$ cat src/rtl/uart_pkt_controller.sv
// uart_pkt_controller: frames UART bytes into sync/addr/len/payload/xor-checksum packets
// and streams payload bytes to an external buffer.
module uart_pkt_controller #(
  parameter logic [7:0] SYNC_BYTE      = 8'hA5,
  parameter int         MAX_LEN        = 16,
  parameter int         TIMEOUT_CYCLES = 100000,
  localparam int        AW             = (MAX_LEN > 1) ? $clog2(MAX_LEN) : 1,
  localparam int        CW             = $clog2(TIMEOUT_CYCLES + 1)
) (
  input  logic          clk,
  input  logic          rst_n,
  input  logic [7:0]    rx_data,
  input  logic          rx_complete,
  output logic          buf_we,
  output logic [AW-1:0] buf_waddr,
  output logic [7:0]    buf_wdata,
  output logic [7:0]    pkt_addr,
  output logic [7:0]    pkt_len,
  output logic          pkt_valid,
  output logic          pkt_error,
  output logic [1:0]    err_code,
  output logic          busy
);
  typedef enum logic [2:0] {SYNC, ADDR, LEN, PAYLOAD, CHECK} state_t;
  state_t        state;
  logic          s1, s2, s3, primed, armed;
  logic [7:0]    csum, idx;
  logic [CW-1:0] cnt;
  logic          byte_stb;
  // armed only after a genuine low is seen, so a level already high at reset release is ignored
  assign byte_stb = s2 & ~s3 & armed;
  assign busy     = (state != SYNC);
  always_ff @(posedge clk or negedge rst_n)
    if (!rst_n) begin
      s1 <= 1'b0;
      s2 <= 1'b0;
      s3 <= 1'b0;
      primed <= 1'b0;
      armed <= 1'b0;
    end else begin
      s1 <= rx_complete;
      s2 <= s1;
      s3 <= s2;
      primed <= 1'b1;
      armed <= armed | (primed & ~s1);
    end
  always_ff @(posedge clk or negedge rst_n)
    if (!rst_n) begin
      state <= SYNC;
      buf_we <= 1'b0;
      buf_waddr <= '0;
      buf_wdata <= '0;
      pkt_addr <= '0;
      pkt_len <= '0;
      pkt_valid <= 1'b0;
      pkt_error <= 1'b0;
      err_code <= '0;
      csum <= '0;
      idx <= '0;
      cnt <= '0;
    end else begin
      buf_we <= 1'b0;
      pkt_valid <= 1'b0;
      pkt_error <= 1'b0;
      if (byte_stb) begin
        cnt <= '0;
        case (state)
          SYNC: if (rx_data == SYNC_BYTE) begin
            state <= ADDR;
            csum <= '0;
          end
          ADDR: begin
            pkt_addr <= rx_data;
            csum <= csum ^ rx_data;
            state <= LEN;
          end
          LEN: begin
            pkt_len <= rx_data;
            csum <= csum ^ rx_data;
            idx <= '0;
            if (32'(rx_data) > MAX_LEN) begin
              pkt_error <= 1'b1;
              err_code <= 2'd1;
              state <= SYNC;
            end else state <= (rx_data == 8'd0) ? CHECK : PAYLOAD;
          end
          PAYLOAD: begin
            buf_we <= 1'b1;
            buf_waddr <= idx[AW-1:0];
            buf_wdata <= rx_data;
            csum <= csum ^ rx_data;
            idx <= idx + 8'd1;
            if (idx + 8'd1 == pkt_len) state <= CHECK;
          end
          CHECK: begin
            if (rx_data == csum) pkt_valid <= 1'b1;
            else begin
              pkt_error <= 1'b1;
              err_code <= 2'd2;
            end
            state <= SYNC;
          end
          default: state <= SYNC;
        endcase
      end else if (state == SYNC) cnt <= '0;
      else if (cnt == CW'(TIMEOUT_CYCLES - 1)) begin
        pkt_error <= 1'b1;
        err_code <= 2'd3;
        state <= SYNC;
        cnt <= '0;
      end else cnt <= cnt + 1'b1;
    end
endmodule

$ cat config.mk
export PLATFORM = asap7
export DESIGN_NAME = uart_pkt_controller
export DESIGN_NICKNAME = d
export VERILOG_FILES = /design/src/rtl/uart_pkt_controller.sv
export SDC_FILE = /design/constraint.sdc
export NUM_CORES = 1
export LEC_CHECK = 0
export BUFFER_PORTS_ARGS = -buffer_cell BUFx2_ASAP7_75t_R
export CAP_MARGIN = 30
export CORE_UTILIZATION = 31
export CORNER = TC
export DETAILED_ROUTE_END_ITERATION = 10
export GPL_TIMING_DRIVEN = 0
export PLACE_DENSITY = 0.59
export REMOVE_ABC_BUFFERS = 1
export SYNTH_ARGS = -nofsm -noshare
export SYNTH_HDL_FRONTEND = slang
export SYNTH_SLANG_ARGS = --single-unit
export TNS_END_PERCENT = 20
$ cat constraint.sdc
# times in ps, capacitances in fF
create_clock -name clk -period 697 [get_ports clk]
set_clock_uncertainty 15 [all_clocks]
set_input_delay 34.85 -clock clk [delete_from_list [all_inputs] [get_ports clk]]
set_output_delay 34.85 -clock clk [all_outputs]
set_load 1 [all_outputs]
-- Word-level counts from Yosys, hierarchy flattened
Cells that the tools add are included.
- register bits after elaboration: 74
- bits of input ports: 11
- output and inout bits: 34
- logic and storage cells: 86
- add/sub/neg operators: 2
- magnitude comparators: 1
- eq/ne operators: 14
- muxes and demuxes: 31
- bitwise operators: 7
- reduce and logical (&&, ||, !) cells: 14
- operator list (operator ; count):
    17-bit 2-to-1 mux ; 3
    8-bit case mux with 2 select lines ; 2
    3-bit 2-to-1 mux ; 7
    17-bit by 1-bit adder with 17-bit output (second input constant) ; 1
    17-bit == test (second input constant) ; 1
    8-bit == test ; 2
    3-bit case mux with 4 select lines ; 1
    1-bit 2-to-1 mux ; 10
    2-bit 2-to-1 mux ; 5
    3-bit inequality test (second input constant) ; 3
    8-bit by 1-bit adder with 8-bit output (second input constant) ; 1
    8-bit == test (second input constant) ; 1
    8-bit by 5-bit greater-than comparator with 1-bit output (second input constant) ; 1
    8-bit logical NOT ; 1
    8-bit 2-to-1 mux ; 1
    2-bit AND reduction ; 4
    8-bit bitwise XOR ; 1
    3-bit by 2-bit == test with 1-bit output (second input constant) ; 2
    2-bit nonzero test ; 3
    5-bit AND reduction ; 1
    2-bit inequality test (second input constant) ; 2
    2-bit case mux with 2 select lines ; 1
    4-bit AND reduction ; 1
    1-bit bitwise AND ; 3
    other kinds (10) ; 11

-- Longest topological paths before layout
Gate-level depths: netlist of the first run.
- depth in word-level cells: 5
- gate-level depth with buffers: 8

-- Worst setup path before layout of the first run
OpenSTA, ideal clock, no wires.
- path type: reg-to-reg
- start: register cnt[0]
- end: register cnt[16]
- setup time: 18.5 ps
- data arrival time: 363.2 ps
- required time: 663.5 ps
- setup slack: 300.2 ps
- stages on the path, launching flop included: 8
- buffers on the path: 1
- period minus slack after synthesis: 396.8 ps
- cell sequence: DFFASRHQNx1 > OR5x1 > BUFx3 > OR5x1 > OR5x1 > OR4x1 > XOR2x2 > AND2x4
- word-level cells in the longest chain between the ends: 4
- elaborated cells between the ends (all ways): 5
- RTL lines (element ; line ; RTL):
    from (decl) ; 28 ; logic [CW-1:0] cnt;
    from (signal assigned) ; 111 ; end else cnt <= cnt + 1'b1;
    17-bit by 1-bit adder with 17-bit output or 17-bit == test (tied branches) ; 111, 106 ;
    17-bit 2-to-1 mux * ; 106 ; else if (cnt == CW'(TIMEOUT_CYCLES - 1)) begin
    17-bit 2-to-1 mux * ; 105 ; end else if (state == SYNC) cnt <= '0;
    17-bit 2-to-1 mux * ; 65 ; if (byte_stb) begin
Mark *: on every way between the ends. The rest lies on a longest branch, timed or not.
A chain may end at the register's enable or synchronous reset.

-- Worst setup path in the final report of the first run
- start: register state[2]
- end: register idx[2]
- word-level cells in the longest chain between the ends: 3
- elaborated cells between the ends (all ways): 5
- RTL lines (element ; line ; RTL):
    from (decl) ; 25 ; state_t state;
    from (signal assigned) ; 85 ; end else state <= (rx_data == 8'd0) ? CHECK : PAYLOAD;
    3-bit by 2-bit == test with 1-bit output ; 67 ; case (state)
    2-bit nonzero test (no line) ; -- ;
    2-bit AND reduction (no line) ; -- ;
    to (signal assigned) ; 92 ; idx <= idx + 8'd1;
    to (decl) ; 27 ; logic [7:0] csum, idx;
Parallel ways exist; a longest one is shown, timed or not.

==> results of run 1 <==
## Yosys cell counts
cell type / instances
BUFx2_ASAP7_75t_R: 17
AO31x2_ASAP7_75t_R: 1
XNOR2x2_ASAP7_75t_R: 11
OR2x2_ASAP7_75t_R: 16
OR4x1_ASAP7_75t_R: 6
AND2x2_ASAP7_75t_R: 14
INVx2_ASAP7_75t_R: 1
OAI21x1_ASAP7_75t_R: 12
AND4x1_ASAP7_75t_R: 11
AO22x1_ASAP7_75t_R: 1
OA21x2_ASAP7_75t_R: 29
DFFASRHQNx1_ASAP7_75t_R: 74
INVx1_ASAP7_75t_R: 49
AND3x1_ASAP7_75t_R: 18
AND2x4_ASAP7_75t_R: 1
OAI22x1_ASAP7_75t_R: 8
NOR2x1_ASAP7_75t_R: 8
AND5x1_ASAP7_75t_R: 4
OA22x2_ASAP7_75t_R: 1
AOI22x1_ASAP7_75t_R: 1
AO32x1_ASAP7_75t_R: 2
OR5x1_ASAP7_75t_R: 5
AO21x1_ASAP7_75t_R: 25
XOR2x2_ASAP7_75t_R: 5
NAND2x1_ASAP7_75t_R: 33
BUFx3_ASAP7_75t_R: 2
AOI21x1_ASAP7_75t_R: 4
OR3x1_ASAP7_75t_R: 18
TIEHIx1_ASAP7_75t_R: 1
## flip-flops by register name, indices dropped and copies added (netlist names)
signal and cells:
cnt 17, buf_wdata 8, csum 8, idx 8, pkt_addr 8, pkt_len 8
buf_waddr 4, state 3, err_code 2, armed 1, buf_we 1, pkt_error 1
pkt_valid 1, primed 1, s1 1, s2 1, s3 1
## where the power goes
part           switching [W]  internal [W]
sequential         0.0000324      0.000147
combinational      0.0000788     0.0000901
clock              0.0000445     0.0000430
total               0.000156      0.000280
## cell type report
| cell class | count | area (sq um) |
|---|---|---|
| Clock buffer | 12 | 1.53 |
| Multi-Input combinational cell | 234 | 23.9 |
| Sequential cell | 74 | 28.1 |
| Tie cell | 75 | 3.28 |
| Timing Repair Buffer | 60 | 4.87 |
| Tap cell | 98 | 2.86 |
| Inverter | 50 | 2.20 |
| Clock inverter | 3 | 0.233 |
| Fill cell | 887 | 110 |
## layer usage
layer / up-vias / routed length (um) / track usage (%) / part of all wire [%]
M1: 1440 / - / - / -
M2: 2110 / 431 / 12.6 / 41
M3: 151 / 525 / 11.1 / 49
M4: 43 / 60 / 1.29 / 5.6
M5: 0 / 47 / 2.59 / 4.4
M6: 0 / 0 / 0 / 0
M7: - / 0 / 0 / 0
## how the worst max path moves through the flow
stage	start	endpoint	slack, ps	depth (start not counted)
2_1_floorplan	cnt[0]$_DFF_PN0_	cnt[16]$_DFF_PN0_	301	6
3_3_place_gp	state[2]$_DFFE_PN0P_	idx[2]$_DFFE_PN0P_	272	6
3_5_place_dp	state[2]$_DFFE_PN0P_	idx[2]$_DFFE_PN0P_	271	6
4_1_cts	state[2]$_DFFE_PN0P_	idx[2]$_DFFE_PN0P_	267	6
5_1_grt	state[2]$_DFFE_PN0P_	idx[1]$_DFFE_PN0P_	249	6
6_report	state[2]$_DFFE_PN0P_	idx[2]$_DFFE_PN0P_	269	6
## per-stage QoR
step	setup slack, ps	utilization, %	power, W	cell area [sq um]
final	269	37.9	0.000435	67.0
after global routing	249	37.9	0.000455	67.0
after CTS	267	37.9	0.000440	67.0
after detailed placement	271	36.4	0.000351	64.2
after global placement	272	36.0	0.000348	63.5
after floorplan	301	-	0.000301	57.5
## logic make-up (layout without fill, tap and decap cells)
kind of cell / after synthesis / after routing
and+or+nand+nor: 134 / 134
xor gates and xnor gates: 16 / 16
DFF: 74 / 74
other: 1 / 75
AOI/OAI and AO/OA: 84 / 84
buffers and inverters: 69 / 125
## timing repair
action | 4_1_cts | 5_1_grt
hold endpoints to repair | 35 | 0
hold buffers | 14 | 0
endpoints found under the setup margin | 0 | 0
## worst min-delay path, cell delays in order
cell and delay (ps):
BUFx2_ASAP7_75t_R 15, BUFx2_ASAP7_75t_R 23, NAND2x1_ASAP7_75t_R 15, OAI22x1_ASAP7_75t_R 11
==> results by stage, run 1 <==
Clocking:
- TritonCTS built the clock tree.
- The number of buffers between clock root and the deepest sink is 2.
- After clock tree synthesis, the clock-pin slew on the worst setup and hold paths is 23 ps.
- The clock tree synthesis step divided the H-tree into 3 levels.
- At the later pin of the worst-skew pair, clock insertion delay measures ~64 ps.
- The buffer count from post-CTS setup fixing is 0.
- The number of gates resized after CTS is 0.
- TritonCTS created 9 clock buffers.
- The clock tree root driver cell is BUFx4_ASAP7_75t_R.
- CTS saw 74 sinks.

Synthesis:
- Summing the areas of all compound-gate instances in the mapped netlist gives approximately 16% of the synthesized area.
- The simple-gate share of the synthesized area is ~22%.
- The top cell type by area accounts for ~50% of the synthesized area.
- The count of synthesis-stage warnings from yosys is 1.
- Synthesis produced roughly 380 cells.
- The share of the Yosys chip area taken by registers is roughly half.
- The synthesized-area fraction occupied by xor and xnor cells is around 4.6%.
- Summing the areas of all fa, ha and maj instances in the mapped netlist gives 0% of the synthesized area.
- After synthesis, the netlist uses 29 different library cells.
- By area, the combinational part of the netlist is dominated by simple AND/OR/NAND/NOR gates.
- Counting flops and latches in the post-synthesis netlist gives 74.
- DFFASRHQNx1_ASAP7_75t_R takes more of the synthesized area than any other cell.
- After synthesis, the cell types taking the most area are DFFASRHQNx1_ASAP7_75t_R 50%, OA21x2_ASAP7_75t_R 5.3%, NAND2x1_ASAP7_75t_R 5.2%, AO21x1_ASAP7_75t_R 3.9%, INVx1_ASAP7_75t_R 3.9%.
- The cell area after synthesis is around 56 sq um.
- The synthesized area per cell is around 0.15 sq um.

Routing:
- Wires add up to 1060 um.
- For this block, the initial DRC count from the detailed router was between 90 and 100.
- The number of DRC violations after detailed routing is 0.
- The residual antenna-violating net count after detailed routing is 0.
- For this run, the detailed router's first-pass iteration total came to 3.
- After detailed routing, the average wire length per cell comes to 1.76 um.
- The total via count in the routed design is 3744.
- After detailed routing, the number of vias per cell comes to approximately 6.2.

Cells and area:
- The leading cell type in the layout, fill and taps excluded is TIEHIx1_ASAP7_75t_R.
- Cells with a size suffix above 1 make up between 30% and 40% of the layout.
- At the end of the flow, the number of nets in the layout was ~520.
- In the layout the commonest cells are 75 x TIEHIx1_ASAP7_75t_R, 74 x DFFASRHQNx1_ASAP7_75t_R, 58 x BUFx2_ASAP7_75t_R.
- The finished layout holds approximately 610 standard cells, fillers aside.
- The area growth from synthesis to layout is 20.3%.
- The repair_antennas step left the layout with diodes totalling 0.

Critical path:
- STA puts the critical path data required time at 727 ps.
- The startpoint of the most critical register-to-register path is state[2]$_DFFE_PN0P_.
- The end of the worst register-to-register path is idx[2]$_DFFE_PN0P_.
- Traced cell by cell, the critical path runs through INVx1, OR4x1, OR3x1, INVx2, AND2x2, AO32x1.
- The delay of the slowest critical-path stage is between 80 and 90 ps.
- The cell class contributing the biggest share of worst-path delay is simple AND/OR/NAND/NOR gates.
- The start-to-end type of the worst setup path is flip-flop to flip-flop.
- The critical path data arrival time is ~460 ps.
- The reg2reg setup slack is around 270 ps.
- The number of cell instances on the worst register-to-register path is 6.
- Along the worst path, the maximum fanout reaches 23.
- The worst setup path is captured at a flip-flop.
- The cell with the largest stage delay on the worst path is OR3x1_ASAP7_75t_R.
- The worst setup path is launched from a flip-flop.
- The buffering stage count on the worst path with inverters included is 2.

Floorplanning:
- The total I/O pin count is 45.
- The die height is approximately 15 um.
- The effective utilization at floorplan is a little under a third.
- The floorplan has 49 rows.
- The floorplan step defined a core boundary enclosing between 150 and 200 sq um.
- The die area is 237 sq um.
- The horizontal die dimension is approximately 15 um.

Status:
- The run finished with clean final reports.

GRT:
- The global-route wire length before repair is 1750 um.
- The via count of the first global-routing pass came to 3563.
- Entering global routing, the biggest net connects 32 pins.
- The aggregate global routing overflow is 0.
- The all-layer global routing usage is 5.63%.

Placed design:
- After detailed placement, the design holds a cell count of about 580.
- During placement, the flow inserted port buffers numbering 44.
- The final estimated routing congestion in global placement is 0.540.
- The wire-length estimate of the detail-placed layout is roughly 750 um.

Timing:
- Setup violations remaining at the end of the flow were counted as 0.
- The worst pin sits at a relative slew slack of 48.5%.
- The count of final hold-check violations is 0.
- The time the worst path needs with I/O delays and setup is between 400 and 500 ps.
- The slew at the pin with the worst max-slew slack is between 150 and 200 ps.
- The final number of max-transition violations was 0.
- Setup repair after global routing left no endpoint under its margin.
- The achievable frequency is about 2300 MHz.
- For the final routed database, the setup TNS stands at 0 ps.
- The portion of the clock cycle consumed by the worst path in the final layout is around three fifths.
- The worst slack on hold paths is 4.45 ps.

Worst hold path:
- The source of the worst hold timing path is rx_data[6].
- The class of the most critical hold timing path is input port to flip-flop.
- The hold-critical path depth is 4.
- The hold-critical path endpoint is csum[6]$_DFFE_PN0P_.

Power and ir drop:
- Summed over all cells, the static leakage comes to roughly 45 nW.
- IR analysis of the VDD net gives a maximum drop of about 1.2 mV.
- Dividing total power by cell area gives a power density of around 6500 nW/um^2.

Job:
- Across the run, the number of max-cap violations was 0.
Power figures use the tool's default switching activity.
==> run 2: changes to the inputs <==
--- a/config.mk
+++ b/config.mk
@@ -11,7 +11,7 @@
 export CORNER = TC
 export DETAILED_ROUTE_END_ITERATION = 10
 export GPL_TIMING_DRIVEN = 0
-export PLACE_DENSITY = 0.59
+export PLACE_DENSITY = 0.61
 export REMOVE_ABC_BUFFERS = 1
 export SYNTH_ARGS = -nofsm -noshare
 export SYNTH_HDL_FRONTEND = slang
==> constraint.sdc (replaced) <==
# times in ps, capacitances in fF
create_clock -name clk -period 380 [get_ports clk]
set_clock_uncertainty 15 [all_clocks]
set_input_delay 19 -clock clk [delete_from_list [all_inputs] [get_ports clk]]
set_output_delay 19 -clock clk [all_outputs]
set_load 1 [all_outputs]
==> run 2 against run 1 <==
The run now ends with negative setup slack unresolved. Clock-buffer cell count grew 4. Critical path depth unchanged. Clock power grew 97%. Power increased by 88%. Critical path type unchanged. Largest cell class unchanged.
==> results by stage, run 2 (synthesized netlist as in run 1, its figures left out) <==
Status:
- The checks that failed: negative setup slack.
- The run finished, with violations left.

Floorplanning:
- The die area is 237 sq um (unchanged).
- The horizontal die dimension is 15.4 um (unchanged).
- The number of standard-cell rows in the floorplan was 49 (unchanged).
- The core footprint is 176 sq um (unchanged).
- The total I/O pin count is 45 (unchanged).
- The effective utilization at floorplan came to 31.5% (unchanged).
- The die height is 15.4 um (unchanged).

Worst hold path:
- The class of the most critical hold timing path is input port to flip-flop.
- The path with the worst hold slack has its endpoint at buf_wdata[4]$_DFFE_PN0P_.
- The worst hold path begins at rx_data[4].
- The hold-critical path depth came to 4 (unchanged).

Power and ir drop:
- The clock network fraction of design power was 21.0% (+0.9 points).
- The total power density per cell area was 11900 nW/um^2 (+83%).
- The standby leakage power is 47.6 nW (+6.3%).
- The part of the total power dissipated in combinational logic was 39.3% (+0.5 points).
- The switching power as a share of total power came to 34.7% (-1.1 points).
- The switching power is 0.000284 W (+83%).
- The peak supply drop is 2.66 mV (+130%).
- The total internal power is 0.000536 W (+92%).
- The total power consumption of the routed design is 0.000820 W (+88%).
- The register share of total power is 39.7% (-1.4 points).

Timing:
- The total setup violations reported at the end of the flow is 1 (+1).
- The final critical-path setup slack is -1.89 ps (-271 ps).
- The achievable frequency is 2620 MHz (+12%).
- The relative slew slack was 47.5% (-1.0 points).
- The final number of max-transition violations is 0 (unchanged).
- The portion of the clock cycle consumed by the worst path in the final layout is 100% (+39 points).
- The slew at the pin with the worst max-slew slack is 168 ps (+3.22 ps).
- Setup repair after global routing could not meet its margin everywhere.
- The time the worst path needs with I/O delays and setup was 382 ps (-45.8 ps).
- The count of final hold-check violations is 0 (unchanged).

Cells and area:
- The antenna diode count is 0 (unchanged).
- In the layout the commonest cells are 76 x BUFx2_ASAP7_75t_R, 75 x TIEHIx1_ASAP7_75t_R, 74 x DFFASRHQNx1_ASAP7_75t_R.
- The area growth from synthesis to final layout is 24.0%.
- The layout net count is 538 (+4.5%).
- More flip-flops sit in one register than any other, and that register is cnt.
- The leading cell type in the layout, fill and taps excluded is BUFx2_ASAP7_75t_R.
- The proportion of layout cells with a drive suffix above 1 is 33.6% (+3.3 points).
- The number of flip-flops in the largest register came to 17 (unchanged).
- The number of standard cells in the layout, taps in and fillers out came to 630 (+4.0%).
- The post-route cell area is 69.0 sq um (+3.1%).

Critical path:
- The start-to-end type of the worst setup path is flip-flop to flip-flop.
- The reg2reg setup slack came to -2 ps (-271 ps).
- The startpoint of the most critical register-to-register path is cnt[3]$_DFF_PN0_.
- The worst setup path is launched from a flip-flop.
- The critical path data arrival time was 413 ps (-45 ps).
- The number of cell instances on the worst register-to-register path is 6 (unchanged).
- The maximum fanout along the worst path is 5 (-78%).
- The required time at the endpoint of the critical path came to 411 ps (-317 ps).
- The end of the worst register-to-register path is cnt[16]$_DFF_PN0_.
- The kind of capture point of the worst setup path is a flip-flop.

Routing:
- The via-per-instance ratio is 6.31 (+2.2%).
- The total via count in the routed design is 3978 (+6.3%).
- The number of DRC violations after detailed routing is 0 (unchanged).
- The wire length per cell is 1.80 um (+2.3%).
- The number of DRC markers after the initial detailed-route iteration is 92 (-4.2%).
- The wire length after detailed routing is 1130 um (+6.4%).
- The iteration count of the initial detailed-routing pass is 3 (unchanged).
- The residual antenna-violating net count after detailed routing is 0 (unchanged).

GRT:
- The aggregate global routing overflow is 0 (unchanged).
- The pin count of the biggest net entering global routing was 30 (-6.3%).
- The global-route wire length before repair is 1830 um (+4.6%).
- The all-layer global routing usage came to 5.99% (+0.36 points).
- The via count of the first global-routing pass came to 3693 (+3.6%).

Clocking:
- The count of H-tree levels built during CTS is 3 (unchanged).
- The clock-pin slew on the worst setup and hold paths is 22 ps (about the same).
- The CTS sink count is 74 (unchanged).
- The clock network latency to the later pin of the worst-skew pair is 64 ps (about the same).
- The number of buffers created by CTS was 9 (unchanged).
- The number of buffers between clock root and the deepest sink is 2 (unchanged).
- The clock tree from TritonCTS is built.
- The clock tree root driver cell is BUFx4_ASAP7_75t_R.

Placed design:
- The final HPWL from detailed placement was 769 um (+2.8%).
- The number of buffers added on ports came to 44 (unchanged).
- The final estimated routing congestion in global placement is 0.550 (+2.0%).
- The number of cells in the design after placement is 577 (unchanged).
- The instance area after placement is 64.2 sq um (unchanged).
- The placement-stage worst setup slack came to -48.9 ps (-320 ps).

Job:
- The number of maximum-capacitance violations was 0 (unchanged).
[run 2: cell types whose count changed in the layout (fill, tap and decap cells not counted)]
cell and delta:
BUFx10_ASAP7_75t_R -1, BUFx2_ASAP7_75t_R +18, BUFx3_ASAP7_75t_R +7, BUFx8_ASAP7_75t_R +3
INVx2_ASAP7_75t_R -1, INVx3_ASAP7_75t_R -2, OR3x1_ASAP7_75t_R -1, OR3x2_ASAP7_75t_R +1
[run 2: critical path: stages, from the launching register on]
cell and delay (ps):
DFFASRHQNx1_ASAP7_75t_R 68, OR5x1_ASAP7_75t_R 57, OR5x1_ASAP7_75t_R 64, OR5x1_ASAP7_75t_R 56
OR4x1_ASAP7_75t_R 47, XOR2x2_ASAP7_75t_R 37, AND2x4_ASAP7_75t_R 18
[run 2: layout make-up]
class                      instances  area, sq um
fill                             908          107
sequential                        74         28.1
multi-input combinational        234         23.9
timing repair buffer              83         6.65
tie                               75         3.28
tap                               98         2.86
inverter                          50         2.23
clock buffer                      16         2.00
[run 2: worst max-delay path by stage]
| stage | slack (ps) | start | end |
|---|---|---|---|
| 2_1_floorplan | -16 | cnt[0]$_DFF_PN0_ | cnt[16]$_DFF_PN0_ |
| 3_3_place_gp | -46 | state[2]$_DFFE_PN0P_ | idx[2]$_DFFE_PN0P_ |
| 3_5_place_dp | -49 | state[2]$_DFFE_PN0P_ | idx[2]$_DFFE_PN0P_ |
| 4_1_cts | 0.3 | state[2]$_DFFE_PN0P_ | idx[1]$_DFFE_PN0P_ |
| 5_1_grt | -5 | cnt[3]$_DFF_PN0_ | cnt[16]$_DFF_PN0_ |
| 6_report | -2 | cnt[3]$_DFF_PN0_ | cnt[16]$_DFF_PN0_ |
[run 2: power groups by stage]
stage / registers [W] / logic, W / clock network, W
after floorplan: 0.000326 / 0.000226 / 0
after global placement: 0.000333 / 0.000305 / 0
after detailed placement: 0.000334 / 0.000311 / 0
after CTS: 0.000326 / 0.000325 / 0.000176
after global routing: 0.000331 / 0.000341 / 0.000182
final: 0.000326 / 0.000322 / 0.000172
[run 2: metrics by stage]
step                TNS (ps)  hold slack, ps  utilization, %
CTS                        0           0.370            39.0
global route           -4.51            1.68            39.1
global placement        -642            9.68            36.0
finish                 -1.89            6.22            39.1
floorplan              -17.4           -17.2               -
detailed placement      -709            9.84            36.4
[run 2: repair_timing]
action                     4_1_cts  5_1_grt
gates resized for setup          2        1
pin swaps                        2        1
setup buffers                    5        2
hold endpoints to repair        52        1
hold buffers                    29        1
setup endpoints to repair       23        4
[run 2: routing by layer]
| metal | up-vias | share of wire [%] | GRT usage (%) | wire [um] |
|---|---|---|---|---|
| M1 | 1487 | - | - | - |
| M2 | 2223 | 36 | 12.8 | 410 |
| M3 | 223 | 51 | 12.2 | 578 |
| M4 | 45 | 8.6 | 1.43 | 97 |
| M5 | 0 | 4.1 | 2.85 | 46 |
| M6 | 0 | 0 | 0 | 0 |
| M7 | - | 0 | 0 | 0 |
==> run 3: changes to the inputs <==
--- a/config.mk
+++ b/config.mk
@@ -11,7 +11,7 @@
 export CORNER = TC
 export DETAILED_ROUTE_END_ITERATION = 10
 export GPL_TIMING_DRIVEN = 0
-export PLACE_DENSITY = 0.61
+export PLACE_DENSITY = 0.62
 export REMOVE_ABC_BUFFERS = 1
 export SYNTH_ARGS = -nofsm -noshare
 export SYNTH_HDL_FRONTEND = slang
==> run 3 against run 2 <==
Final cell count down 0.32%. Power decreased by 2.6%. Worst hold slack got worse by 2.1 ps. Die area unchanged. Fmax increased by 1.5%. Worst setup slack better by 5.7 ps. The flow now finishes without violations. Combinational power barely moved. Critical path depth stayed put. Register-to-register slack improved by 6 ps.
==> results by stage, run 3 (synthesized netlist as in run 1, its figures left out) <==
Placed design:
- The final estimated routing congestion in global placement is 0.549 (-0.16%).
- The instance area after placement is 64.2 sq um (unchanged).
- The placement-stage worst setup slack is -46.3 ps (+2.65 ps).
- The final HPWL from detailed placement is 740 um (-3.8%).
- The number of buffers added on ports is 44 (unchanged).

Floorplanning:
- The die height is 15.4 um (unchanged).
- The horizontal die dimension came to 15.4 um (unchanged).
- The effective utilization at floorplan is 31.5% (unchanged).
- The number of standard-cell rows in the floorplan is 49 (unchanged).
- The total I/O pin count is 45 (unchanged).
- The core footprint is 176 sq um (unchanged).
- The die area was 237 sq um (unchanged).

Critical path:
- Traced cell by cell, the critical path runs through OR5x1, OR5x1, OR5x1, OR4x1, XOR2x2, AND2x4.
- The worst setup path is of the flip-flop to flip-flop kind.
- The delay of the slowest critical-path stage is 65 ps (-3 ps).
- The number of cell instances on the worst register-to-register path came to 6 (unchanged).
- The type of origin of the critical path is a flip-flop.
- Counting stages on the worst path, the most repeated cell is OR5x1_ASAP7_75t_R.
- The maximum fanout along the worst path is 5 (unchanged).
- The critical path data arrival time is 408 ps (-5 ps).
- The required time at the endpoint of the critical path was 412 ps (about the same).
- The cell class contributing the biggest share of worst-path delay is simple AND/OR/NAND/NOR gates.
- STA classifies the critical path endpoint as a flip-flop.
- The buffering stage count on the worst path with inverters included is 0 (unchanged).
- The logic depth of the worst setup path including buffers is 6 (unchanged).
- For this design, the slowest cell found on the critical path is DFFASRHQNx1_ASAP7_75t_R.

Routing:
- The wire length after detailed routing is 1110 um (-1.8%).
- The total via count in the routed design is 3898 (-2.0%).
- The iteration count of the initial detailed-routing pass was 4 (+1).
- The number of DRC markers after the initial detailed-route iteration is 152 (+65%).
- The wire length per cell is 1.77 um (-1.5%).
- The residual antenna-violating net count after detailed routing is 0 (unchanged).
- The number of DRC violations after detailed routing was 0 (unchanged).
- The via-per-instance ratio is 6.21 (-1.7%).

Power and ir drop:
- The standby leakage power was 46.7 nW (-1.8%).
- The total power density per cell area is 11700 nW/um^2 (-1.9%).
- The peak supply drop is 2.26 mV (-15%).

Timing:
- The time the worst path needs with I/O delays and setup is 376 ps (-5.66 ps).
- The portion of the clock cycle consumed by the worst path in the final layout is 99.0% (-1.5 points).
- The count of final hold-check violations was 0 (unchanged).
- Setup repair after global routing could not meet its margin everywhere.
- The final number of max-transition violations is 0 (unchanged).
- The slew at the pin with the worst max-slew slack came to 169 ps (+1.20 ps).
- The final critical-path setup slack was 3.77 ps (+5.66 ps).
- The total setup violations reported at the end of the flow came to 0 (-1).
- The relative slew slack is 47.1% (-0.37 points).
- The achievable frequency is 2660 MHz (+1.5%).

Cells and area:
- The register name with the most flops is cnt.
- The library cells used most frequently in the layout, excluding fill and tap cells, are 75 x TIEHIx1_ASAP7_75t_R, 75 x BUFx2_ASAP7_75t_R, 74 x DFFASRHQNx1_ASAP7_75t_R.
- The number of flip-flops in the largest register is 17 (unchanged).
- From synthesis to final layout, the design area changed by 23.2%.
- The proportion of layout cells with a drive suffix above 1 is 33.4% (-0.25 points).
- The layout net count is 536 (-0.37%).
- The antenna diode count is 0 (unchanged).
- The post-route cell area was 68.5 sq um (-0.70%).

Clocking:
- The number of buffers between clock root and the deepest sink is 2 (unchanged).
- The clock tree from TritonCTS is built.
- The number of buffers created by CTS is 9 (unchanged).
- The clock network latency to the later pin of the worst-skew pair was 64 ps (about the same).
- The clock-pin slew on the worst setup and hold paths came to 23 ps (about the same).
- The count of H-tree levels built during CTS is 3 (unchanged).
- The clock tree root driver cell is BUFx4_ASAP7_75t_R.
- The CTS sink count is 74 (unchanged).

GRT:
- The aggregate global routing overflow was 0 (unchanged).
- The via count of the first global-routing pass is 3636 (-1.5%).
- The global-route wire length before repair is 1790 um (-2.0%).
- The all-layer global routing usage was 5.84% (-0.15 points).
- The pin count of the biggest net entering global routing is 32 (+6.7%).

Worst hold path:
- The min-delay analysis places its worst path in the category input port to flip-flop.
- The hold-critical path depth is 5 (+1).

Job:
- The number of maximum-capacitance violations came to 0 (unchanged).

Status:
- The run finished with clean final reports.
-- run 3: changes by cell type in the layout (fill, tap and decap cells not counted), sizes merged --
cell | previous run | this run
BUF | 99 | 93
INV | 50 | 54
-- run 3: area by class of cell --
cell class	count	area [sq um]
fill	887	108
sequential	74	28.1
multi-input combinational	234	24.0
timing repair buffer	81	6.47
tie	75	3.28
tap	98	2.86
inverter	50	2.23
clock buffer	12	1.37
clock inverter	4	0.292
-- run 3: what timing repair did --
action                                  4_1_cts  5_1_grt
gates resized for setup                       2        2
endpoints found under the setup margin       23        3
endpoints found under the hold margin       107        0
pin swaps                                     2        0
setup buffers                                 5        0
gates cloned                                  0        0
hold buffers                                 30        0
-- run 3: report_power, final --
| group | internal [W] | switching (W) |
|---|---|---|
| registers | 0.000269 | 0.0000570 |
| logic | 0.000171 | 0.000150 |
| clock network | 0.0000690 | 0.0000822 |
-- run 3: stage by stage --
stage / TNS, ps / hold slack [ps] / util, % / instances / power [W]
after floorplan: -17.4 / -17.2 / - / 433 / 0.000552
after global placement: -632 / 9.72 / 36.0 / 575 / 0.000638
after detailed placement: -661 / 9.54 / 36.4 / 577 / 0.000643
after CTS: 0 / 2.27 / 38.8 / 628 / 0.000803
after global routing: -1.79 / 1.02 / 38.8 / 628 / 0.000832
final: 0 / 4.08 / 38.8 / 628 / 0.000798
-- run 3: worst register-to-register path, delay by kind of cell, from the launching register on --
family	cells	stage delay, ps
xor+xnor	1	37
flops	1	65
simple gates	5	243
-- run 3: worst paths after layout --
kind | startpoint | end | slack [ps]
worst max-delay path | cnt[4]$_DFF_PN0_ | cnt[16]$_DFF_PN0_ | 4
worst min-delay path | rx_data[6] | csum[6]$_DFFE_PN0P_ | 4
worst max register to register | cnt[4]$_DFF_PN0_ | cnt[16]$_DFF_PN0_ | 4
worst min register to register | s1$_DFF_PN0_ | s2$_DFF_PN0_ | 37
max in group asynchronous | rst_n | cnt[3]$_DFF_PN0_ | 306
min in group asynchronous | rst_n | cnt[15]$_DFF_PN0_ | 6
-- run 3: per-layer routing --
layer	vias to the layer above	track usage, %	wire (um)
M7	-	0	0
M4	42	1.70	83
M5	0	2.39	43
M3	178	11.6	555
M2	2195	13.0	430
M1	1483	-	-
M6	0	0	0
